File: src/rtl/pulse_req_queue.sv
// rtl/pulse_req_queue.sv - counts event requests and issues them one at a time over a level ack handshake
//
// Ports:
//   clk_s        source-domain clock, all state on its rising edge
//   rstn_s       asynchronous active-low reset
//   req_in       one request per cycle it is high
//   ack_in       downstream ready level (high = can accept an event)
//   clr_err      clears the sticky overflow / timeout_err flags
//   event_out    registered single-cycle event pulse (high only in ISSUE)
//   pending      queued, not yet issued requests (saturating)
//   busy         registered, high while the FSM is not in IDLE
//   overflow     sticky: a request was dropped at full count
//   timeout_err  sticky: an ack phase exceeded TIMEOUT cycles
module pulse_req_queue #(
  parameter int CNT_W   = 4,
  parameter int TIMEOUT = 255
) (
  input  logic             clk_s,
  input  logic             rstn_s,
  input  logic             req_in,
  input  logic             ack_in,
  input  logic             clr_err,
  output logic             event_out,
  output logic [CNT_W-1:0] pending,
  output logic             busy,
  output logic             overflow,
  output logic             timeout_err
);

  localparam int TMR_W = (TIMEOUT < 1) ? 1 : $clog2(TIMEOUT + 1);
  localparam logic [CNT_W-1:0] PEND_MAX  = '1;
  localparam logic [TMR_W-1:0] TMR_LIMIT = TMR_W'(TIMEOUT);

  typedef enum logic [1:0] {
    IDLE      = 2'd0,
    ISSUE     = 2'd1,
    WAIT_LOW  = 2'd2,
    WAIT_HIGH = 2'd3
  } state_t;

  state_t           state;
  state_t           state_next;
  logic [TMR_W-1:0] timer;
  logic             iss;
  logic             acc;
  logic             drop;
  logic             tmo;

  // Next-state logic. A normal exit is tested before the timeout so that
  // an ack edge arriving on the last allowed cycle still counts as success.
  always_comb begin
    state_next = IDLE;
    iss        = 1'b0;
    tmo        = 1'b0;
    case (state)
      IDLE: begin
        state_next = IDLE;
        if (pending != '0 && ack_in) begin
          state_next = ISSUE;
          iss        = 1'b1;
        end
      end
      ISSUE: state_next = WAIT_LOW;
      WAIT_LOW: begin
        state_next = WAIT_LOW;
        if (!ack_in) begin
          state_next = WAIT_HIGH;
        end else if (timer == TMR_LIMIT) begin
          state_next = IDLE;
          tmo        = 1'b1;
        end
      end
      WAIT_HIGH: begin
        state_next = WAIT_HIGH;
        if (ack_in) begin
          state_next = IDLE;
        end else if (timer == TMR_LIMIT) begin
          state_next = IDLE;
          tmo        = 1'b1;
        end
      end
      default: state_next = IDLE;
    endcase
  end

  // At full count a request is only accepted when an issue frees a slot
  // in the same cycle; otherwise it is dropped and flagged.
  always_comb begin
    acc  = req_in && ((pending != PEND_MAX) || iss);
    drop = req_in && !acc;
  end

  always_ff @(posedge clk_s or negedge rstn_s) begin
    if (!rstn_s) begin
      state       <= IDLE;
      pending     <= '0;
      timer       <= '0;
      event_out   <= 1'b0;
      busy        <= 1'b0;
      overflow    <= 1'b0;
      timeout_err <= 1'b0;
    end else begin
      state <= state_next;

      if (acc && !iss) begin
        pending <= pending + CNT_W'(1);
      end else if (iss && !acc) begin
        pending <= pending - CNT_W'(1);
      end

      // WAIT_LOW is only ever entered from ISSUE, so clearing in ISSUE is
      // clearing on entry. The timer is held across WAIT_LOW->WAIT_HIGH.
      if (state == ISSUE) begin
        timer <= '0;
      end else if ((state == WAIT_LOW || state == WAIT_HIGH) && timer != TMR_LIMIT) begin
        timer <= timer + TMR_W'(1);
      end

      // Outputs registered from the next state so they align with state.
      event_out <= (state_next == ISSUE);
      busy      <= (state_next != IDLE);

      if (drop) begin
        overflow <= 1'b1;
      end else if (clr_err) begin
        overflow <= 1'b0;
      end

      if (tmo) begin
        timeout_err <= 1'b1;
      end else if (clr_err) begin
        timeout_err <= 1'b0;
      end
    end
  end

endmodule
File: config.mk
export PLATFORM = asap7
export DESIGN_NAME = pulse_req_queue
export DESIGN_NICKNAME = d
export VERILOG_FILES = /design/src/rtl/pulse_req_queue.sv
export SDC_FILE = /design/constraint.sdc
export NUM_CORES = 1
export LEC_CHECK = 0
export ABC_AREA = 1
export BUFFER_PORTS_ARGS = -buffer_cell BUFx2_ASAP7_75t_R
export CAP_MARGIN = 20
export CORE_ASPECT_RATIO = 0.9
export CORE_MARGIN = 0.5
export CORE_UTILIZATION = 53
export CORNER = BC
export DETAILED_ROUTE_END_ITERATION = 10
export PLACE_DENSITY_LB_ADDON = 0.25
export SYNTH_ARGS = -nofsm -noshare
export SYNTH_HDL_FRONTEND = slang
export SYNTH_SLANG_ARGS = --single-unit
File: constraint.sdc
# times in ps, capacitances in fF
create_clock -name clk_s -period 250 [get_ports clk_s]
set_clock_uncertainty 20 [all_clocks]
set_input_delay 75 -clock clk_s [delete_from_list [all_inputs] [get_ports clk_s]]
set_output_delay 75 -clock clk_s [all_outputs]
set_load 3 [all_outputs]
==> impl_metrics.tcl, run 1 <==
set metrics [dict create \
    path_clk_slew_ps 21 \
    ys_seq_area_share_pct 39.4 \
    wirelength_um 244 \
    fp.dieArea_um2 45.1 \
    hold_path_class "flip-flop to flip-flop" \
    regArea_um2 6.82 \
    num-fill-cells 170 \
    cts_resized 0 \
    critPathTopFamily "flip-flops" \
    coreArea_um2 30.5 \
    critPathBufInv 2 \
    yosysWarnings 1 \
    multiInputGateArea_um2 8.97 \
    grt_max_degree 19 \
    relSlewSlack_pct 76.1 \
    io_pins 13 \
    cts_buffer_depth 2 \
    drive_gt1_share_pct 24.1 \
    period_minus_slack_ps 237 \
    setup.worst_path.end_class "output pin" \
    crit_type "flip-flop to output pin" \
    worst_pin_slew_ps 76.4 \
    synth_ff_type "DFFASRHQNx1" \
    ant_nets 0 \
    fin_nets 166 \
    layout_common_cells "INVx1, DFFASRHQNx1, TIEHIx1, NAND2x1, BUFx2" \
    htree_levels 1 \
    area_growth_pct 17.9 \
    status "completed" \
    setup_ws_ps 13.1 \
    globalplace.congestion 0.473 \
    tritoncts "done" \
    ys_ff_latch 18 \
    cts_buffers 3 \
    grt_pass1_vias 1045 \
    fin_crit_sh_pct 94.8 \
    layout_commonest_cell "INVx1" \
    grt_pass1_wl_um 426 \
    antenna_cells 0 \
    hold_viol_final 0 \
    vias_per_cell 5.52 \
    cp_slowest_cell "DFFASRHQNx1" \
    syn_inst 125 \
    power_density_nw_per_um2 30100 \
    synthArstFlopShare_pct 100 \
    track_usage_pct 7.47 \
    clock_latency_ps 32 \
    cts_root_buf "BUFx2" \
    setup_tns_ps 0 \
    dp_hpwl_um 204 \
    ir_worst_vdd_mv 6.00 \
    cp_cell_sequence "INVx1, BUFx2" \
    syn-cell-area_um2 17.3 \
    drt_iter0_drc 31 \
    pre_cts_slack_ps 0.175 \
    drc_errors 0 \
    slowest_delay_ps 62 \
    rsz0062_at_grt "false" \
    cts_setup_buffers 0 \
    start_util_pct 56.8 \
    row_count 19 \
    drt-pass1-iter-count 2 \
    routedWlPerCell_um 1.24 \
    crit_required_ps 155 \
    setup_viol 0 \
    power_w 0.000615 \
    drv_cap 0 \
    portBuffers 12 \
    synth_cell_types 23 \
    clkSinkCount 18 \
    critPathLaunchType "flip-flop" \
    leakagePower_nw 9.26 \
    synth_area_per_cell_um2 0.138 \
    globalRoute.totalOverflow 0 \
    die_width_um 7.02 \
    fp.dieH_um 6.42 \
    slew_viol_final 0 \
    arrival_ps 142 \
    postCtsHoldBufs 0 \
    cp_max_fo 6 \
    max_freq_mhz 4220 \
    num_vias 1082 \
]
==> through the flow <==
stage | cells | util (%) | hold WS, ps | instance area (um2)
floorplan | 142 | - | 17.0 | 18.2
global placement | 193 | 66.2 | 18.1 | 20.2
detailed placement | 193 | 66.2 | 18.4 | 20.2
CTS | 196 | 66.9 | 18.7 | 20.4
global route | 196 | 66.9 | 20.1 | 20.4
finish | 196 | 66.9 | 18.5 | 20.4
==> cell usage after synthesis, drive strengths merged, types with 2 or more instances <==
| cell type | count | area share, % |
|---|---|---|
| AND3 | 2 | 1.0 |
| NAND2 | 19 | 10 |
| INV | 27 | 7.1 |
| NAND3 | 7 | 6.5 |
| BUF | 3 | 2.2 |
| NOR3 | 2 | 1.9 |
| NOR2 | 12 | 7.4 |
| AO21 | 2 | 1.0 |
| XOR2 | 5 | 4.6 |
| OAI21 | 11 | 7.4 |
| AND2 | 2 | 1.0 |
| AOI21 | 10 | 6.7 |
| DFFASRHQN | 18 | 39 |
==> layout make-up <==
class / instances / area share (%)
Sequential cell: 18 / 33.5
Multi-Input combinational cell: 76 / 44.0
Tie cell: 18 / 3.86
Clock buffer: 3 / 1.07
Inverter: 27 / 6.22
Tap cell: 38 / 5.43
Timing Repair Buffer: 16 / 6.00
==> routing by layer <==
layer  GRT usage, %  wire length (um)  vias up
M2             16.9                97      607
M1                -                 -      429
M4             1.39                11       10
M5             3.29                 8        0
M7                0                 0        -
M3             15.3               127       36
M6                0                 0        0
==> cell families (layout without fill, tap and decap cells) <==
group / count (synthesis) / in the layout / synth area share (%)
AO/OA/AOI/OAI: 25 / 25 / 16.7
XOR/XNOR: 5 / 5 / 4.63
adder cells (fa/ha/maj): 1 / 1 / 1.18
buffers and inverters: 30 / 46 / 9.27
flip-flops: 18 / 18 / 39.4
other: 1 / 18 / 0.253
AND/OR/NAND/NOR: 45 / 45 / 28.6
==> worst paths after layout <==
| check | startpoint | end | slack (ps) | depth (start not counted) |
|---|---|---|---|---|
| setup / recovery | pending[2]$_DFFE_PN0P_ | pending[2] | 13 | 2 |
| hold / removal | timer[2]$_DFFE_PN0P_ | timer[2]$_DFFE_PN0P_ | 18 | 1 |
| setup reg to reg | pending[0]$_DFFE_PN0P_ | pending[2]$_DFFE_PN0P_ | 16 | 10 |
| hold reg to reg | timer[2]$_DFFE_PN0P_ | timer[2]$_DFFE_PN0P_ | 18 | 1 |
| max in group asynchronous | rstn_s | event_out$_DFF_PN0_ | 171 | 1 |
| min in group asynchronous | rstn_s | overflow$_DFFE_PN0P_ | 28 | 1 |
==> registers in the layout (all words and copies together) (netlist names) <==
register	cells
busy	1
event_out	1
overflow	1
pending	4
state	2
timeout_err	1
timer	8
==> report_power, final <==
part	total [W]	internal, W	switching (W)
combinational	0.000349	0.000141	0.000208
clock	0.0000477	0.0000164	0.0000313
sequential	0.000218	0.000151	0.0000664
total	0.000615	0.000309	0.000305
==> worst reg2reg max path, stage delays in order, from the launching register on <==
cell,delay (ps)
DFFASRHQNx1,58
NOR2x1,23
AOI21x1,17
INVx2,12
NOR2x2,12
INVx3,8
FAx1,21
INVx1,18
AOI21x1,14
OAI21x1,9
NAND2x1,11
(Power assumes the default switching activity.)
==> run 2, diff against run 1 <==
ABC_AREA = 0   (was 1)
CORE_UTILIZATION = 52   (was 53)
GPL_TIMING_DRIVEN = 1   (was not set)
==> run 2 against run 1 <==
Cell count is 11% lower. Clock-buffer cell count up 1. Fmax up 0.30%. Critical path type is now flip-flop to flip-flop. Die area down 8.8%. Critical endpoint is now pending[1]$_DFFE_PN0P_. Core utilization increased by 0.74 points. Setup slack gained 0.70 ps.
==> impl_metrics.tcl, run 2 <==
set metrics [dict create \
    yosys-top-cells-count "DFFASRHQNx1, INVx1, AO21x1, OR4x1" \
    critPathLaunch "pending[2]$_DFFE_PN0P_" \
    setup_viol 0 \
    vias_per_cell 6.07 \
    synth_area_per_cell_um2 0.149 \
    ys_seq_area_share_pct 44.8 \
    leakagePower_nw 8.78 \
    hold_path_class "flip-flop to flip-flop" \
    yosys.area.top_type "DFFASRHQNx1" \
    drv_cap 0 \
    drc_errors 0 \
    critPathLaunchType "flip-flop" \
    cp_max_fo 4 \
    cts_root_buf "BUFx2" \
    seqPwrFrac_pct 33.4 \
    top_regs "timer x8, pending x4, state x2" \
    hp-start "overflow$_DFFE_PN0P_" \
    postCtsHoldBufs 0 \
    syn-cell-area_um2 15.2 \
    p_int_w 0.000315 \
    largest_reg_flops 8 \
    track_usage_pct 8.30 \
    path_clk_slew_ps 23 \
    wirelength_um 236 \
    globalRoute.totalOverflow 0 \
    grt_max_degree 19 \
    relSlewSlack_pct 82.3 \
    grt_pass1_vias 978 \
    clkSinkCount 18 \
    fp.dieH_um 6.13 \
    combPwrFrac_pct 53.8 \
    worst_pin_slew_ps 56.5 \
    drt-pass1-iter-count 2 \
    worstHoldPathCells 1 \
    htree_levels 1 \
    synthArstFlopShare_pct 100 \
    yosys.area.top_type_share_pct 44.8 \
    slew_viol_final 0 \
    start_util_pct 55.8 \
    holdWs_ps 18.4 \
    r2r-start "pending[2]$_DFFE_PN0P_" \
    p_sw_w 0.000215 \
    crit_type "flip-flop to flip-flop" \
    ys_ff_latch 18 \
    crit_required_ps 253 \
    synth.area.top_cells "DFFASRHQNx1, INVx1, XNOR2x2" \
    cts_resized 0 \
    fin_crit_sh_pct 94.5 \
    cts_setup_buffers 0 \
    status "completed" \
    row_count 18 \
    globalplace.congestion 0.572 \
    die_width_um 6.70 \
    dp_hpwl_um 188 \
    drt_iter0_drc 56 \
    ir_worst_vdd_mv 10.3 \
    clock_power_share_pct 12.8 \
    io_pins 13 \
    arrival_ps 239 \
    setup.worst_path.end_class "flip-flop" \
    power_density_nw_per_um2 28700 \
    period_minus_slack_ps 236 \
    yosysMostFrequentCell "DFFASRHQNx1" \
    cts_buffers 3 \
    layout_common_cells "DFFASRHQNx1, TIEHIx1, INVx1, BUFx2, BUFx3" \
    worstRegToRegCells 7 \
    fin_nets 146 \
    coreArea_um2 27.3 \
    drive_gt1_share_pct 33.8 \
    rsz0062_at_grt "false" \
    hold_viol_final 0 \
    yosysWarnings 1 \
    synth_ff_type "DFFASRHQNx1" \
    portBuffers 12 \
    clock_latency_ps 33 \
    cts_buffer_depth 2 \
    grt_pass1_wl_um 410 \
    area_growth_pct 21.4 \
    routedWlPerCell_um 1.35 \
    fp.dieArea_um2 41.1 \
    synth_cell_types 33 \
    sw_frac_of_total_pct 40.6 \
    max_freq_mhz 4230 \
    tritoncts "done" \
    setup_tns_ps 0 \
    syn_inst 102 \
    top_register "timer" \
    ant_nets 0 \
    antenna_cells 0 \
    num_vias 1062 \
]
==> run 2: cell types whose count changed after synthesis, moves of 5 or more <==
| cell | previous run | this run |
|---|---|---|
| AOI21x1 | 10 | 3 |
| INVx1 | 25 | 16 |
| NAND2x1 | 17 | 4 |
| NAND3x1 | 7 | 1 |
| NOR2x1 | 8 | 3 |
| OAI21x1 | 11 | 4 |
| OR4x1 | 0 | 5 |
==> run 2: worst max-delay path: stages (launching register included) <==
cell and delay, ps:
DFFASRHQNx1 54, AND4x1 29, OA21x2 20, NAND2x1 10, FAx1 39, AND2x2 21, AO32x1 23, AOI21x1 9
==> run 2: cell families after synthesis <==
family                     Yosys count  share of synthesized area [%]
AOI/OAI and AO/OA                   25                           18.8
xor gates and xnor gates             5                           5.27
adders and majority gates            2                           2.20
buffers and inverters               20                           7.95
DFF                                 18                           44.8
other                                1                          0.287
and+or+nand+nor                     31                           20.7
==> run 2: final cells by class <==
class                           count  area, um2
Timing Repair Buffer               20       1.57
Multi-Input combinational cell     63       7.14
Clock buffer                        4      0.394
Fill cell                         143       8.82
Sequential cell                    18       6.82
Tie cell                           18      0.787
Inverter                           16      0.700
Tap cell                           36       1.05
==> run 2: power by group through the flow <==
stage                     clock network (W)  logic [W]  registers (W)
after floorplan                           0   0.000246       0.000175
after global placement                    0   0.000281       0.000179
after detailed placement                  0   0.000285       0.000180
after CTS                         0.0000694   0.000286       0.000177
after global routing              0.0000730   0.000298       0.000179
final                             0.0000678   0.000285       0.000177
==> run 2: through the flow <==
stage | std cells | cell area (um2) | power [W] | utilization, % | setup slack, ps
floorplan | 119 | 16.0 | 0.000421 | - | 0.896
global placement | 171 | 18.1 | 0.000461 | 66.2 | -3.84
detailed placement | 171 | 18.1 | 0.000465 | 66.2 | -10.8
CTS | 175 | 18.5 | 0.000532 | 67.7 | 13.3
global route | 175 | 18.5 | 0.000551 | 67.7 | 8.83
finish | 175 | 18.5 | 0.000530 | 67.7 | 13.8
==> run 2: path summary, 6_finish.rpt <==
check | end | slack (ps)
setup / recovery | pending[1]$_DFFE_PN0P_ | 14
hold / removal | overflow$_DFFE_PN0P_ | 18
setup reg to reg | pending[1]$_DFFE_PN0P_ | 14
hold reg to reg | overflow$_DFFE_PN0P_ | 18
max in group asynchronous | timer[3]$_DFFE_PN0P_ | 171
min in group asynchronous | pending[2]$_DFFE_PN0P_ | 24
==> run 2: per-layer routing <==
metal / GRT usage, % / routed length, um / up-vias
M7: 0 / 0 / -
M6: 0 / 0 / 0
M5: 3.77 / 8 / 2
M4: 2.02 / 24 / 12
M3: 14.9 / 110 / 59
M2: 20.8 / 93 / 584
M1: - / - / 405
==> run 3, diff against run 2 <==
ABC_AREA = 1   (was 0)
ABC_CLOCK_PERIOD_IN_PS = 290   (was not set)
CORE_UTILIZATION = 60   (was 52)
clock period = 290 ps   (was 250 ps; I/O delays follow)
==> run 3 against run 2 <==
First-iteration DRC count is 82% lower. Clock-buffer cell count is 1 lower. Worst hold slack better by 0.31 ps. Total power is 1.1% lower. Flip-flop and latch count stayed put.
==> impl_metrics.tcl, run 3 (same netlist as run 1, synthesis figures left out) <==
set metrics [dict create \
    status "completed" \
    htree_levels 1 \
    start_util_pct 63.4 \
    crit_required_ps 183 \
    row_count 18 \
    track_usage_pct 8.50 \
    die_width_um 6.66 \
    portBuffers 12 \
    top_regs "timer x8, pending x4, state x2" \
    fin_crit_sh_pct 86.2 \
    cp_max_fo 6 \
    io_pins 13 \
    cts_buffer_depth 2 \
    critPathLaunchType "flip-flop" \
    power_w 0.000524 \
    ir_worst_vdd_mv 11.5 \
    tritoncts "done" \
    num_vias 1071 \
    max_freq_mhz 4000 \
    path_clk_slew_ps 22 \
    postCtsHoldBufs 0 \
    power_density_nw_per_um2 26100 \
    arrival_ps 143 \
    globalplace.congestion 0.509 \
    layout_common_cells "INVx1, DFFASRHQNx1, TIEHIx1, NAND2x1, BUFx2" \
    fin_nets 165 \
    drc_errors 0 \
    dp_hpwl_um 195 \
    largest_reg_flops 8 \
    top_register "timer" \
    cts_root_buf "BUFx2" \
    setup_tns_ps 0 \
    holdWs_ps 18.7 \
    clock_latency_ps 33 \
    area_growth_pct 16.0 \
    hold_path_class "flip-flop to flip-flop" \
    setup_ws_ps 40.1 \
    setup_viol 0 \
    grt_pass1_vias 1086 \
    drive_gt1_share_pct 21.7 \
    grt_pass1_wl_um 438 \
    crit_type "flip-flop to output pin" \
    setup.worst_path.end_class "output pin" \
    relSlewSlack_pct 77.2 \
    layout_commonest_cell "INVx1" \
    dp_cells 190 \
    slew_viol_final 0 \
    drt_iter0_drc 10 \
    cts_buffers 3 \
    fp.dieH_um 6.10 \
    reg2reg_slack_ps 49 \
    drt-pass1-iter-count 2 \
    period_minus_slack_ps 250 \
    fp.dieArea_um2 40.6 \
    antenna_cells 0 \
    worst_pin_slew_ps 73.0 \
    leakagePower_nw 9.02 \
    fin_cells 193 \
    pre_cts_slack_ps 16.7 \
    routedWlPerCell_um 1.23 \
    clkSinkCount 18 \
    drv_cap 0 \
    num-fill-cells 149 \
    coreArea_um2 27.3 \
    cts_setup_buffers 0 \
    hold_viol_final 0 \
    rsz0062_at_grt "false" \
    vias_per_cell 5.55 \
    ant_nets 0 \
    wirelength_um 238 \
    cts_resized 0 \
    globalRoute.totalOverflow 0 \
    grt_max_degree 19 \
]
==> run 3: cell types whose count changed in the layout (fill, tap and decap cells not counted), sizes merged, moves of 4 or more <==
cell,before,now
AO21,6,2
AOI21,3,10
BUF,24,18
INV,16,27
NAND2,4,19
NAND3,1,7
NOR2,4,12
OA21,4,0
OAI21,4,11
OR3,5,0
OR4,5,0
XNOR2,4,0
XOR2,1,5
==> run 3: layout make-up <==
cell class | instances | area [um2] | share of cell area, %
Multi-Input combinational cell | 76 | 8.84 | 44.0
Sequential cell | 18 | 6.82 | 34.0
Inverter | 27 | 1.22 | 6.10
Timing Repair Buffer | 15 | 1.14 | 5.66
Tap cell | 36 | 1.05 | 5.23
Tie cell | 18 | 0.787 | 3.92
Clock buffer | 3 | 0.219 | 1.09
==> run 3: routing by layer <==
| layer | track usage, % | part of all wire, % | vias to the layer above | routed length [um] |
|---|---|---|---|---|
| M7 | 0 | 0 | - | 0 |
| M1 | - | - | 427 | - |
| M2 | 20.6 | 39 | 590 | 94 |
| M4 | 1.60 | 5.9 | 10 | 14 |
| M5 | 2.33 | 2.5 | 0 | 6 |
| M6 | 0 | 0 | 0 | 0 |
| M3 | 17.2 | 52 | 44 | 123 |
==> run 3: where the power goes <==
group,internal [W],total (W),switching (W),leakage (nW)
sequential,0.000130,0.000184,0.0000538,1.99
combinational,0.000119,0.000298,0.000178,6.90
clock,0.0000142,0.0000423,0.0000281,0.130
==> run 3: worst max-delay path, stage by stage (launching register included) <==
cell and delay [ps]:
DFFASRHQNx1 62, INVx1 25, BUFx2 22
==> run 3: worst paths after layout <==
path                                        startpoint                      to  cells after the start
worst max-delay path            pending[2]$_DFFE_PN0P_              pending[2]                      2
worst min-delay path              timer[2]$_DFFE_PN0P_    timer[2]$_DFFE_PN0P_                      1
worst max register to register  pending[2]$_DFFE_PN0P_  pending[2]$_DFFE_PN0P_                     10
worst min register to register    timer[2]$_DFFE_PN0P_    timer[2]$_DFFE_PN0P_                      1
max in group asynchronous                       rstn_s  pending[1]$_DFFE_PN0P_                      1
min in group asynchronous                       rstn_s    timer[3]$_DFFE_PN0P_                      1
==> run 3: metrics by stage <==
stage	cell area [um2]	utilization (%)
2_1_floorplan	18.1	-
3_3_place_gp	19.9	72.8
3_5_place_dp	19.9	72.8
4_1_cts	20.1	73.6
5_1_grt	20.1	73.6
6_report	20.1	73.6
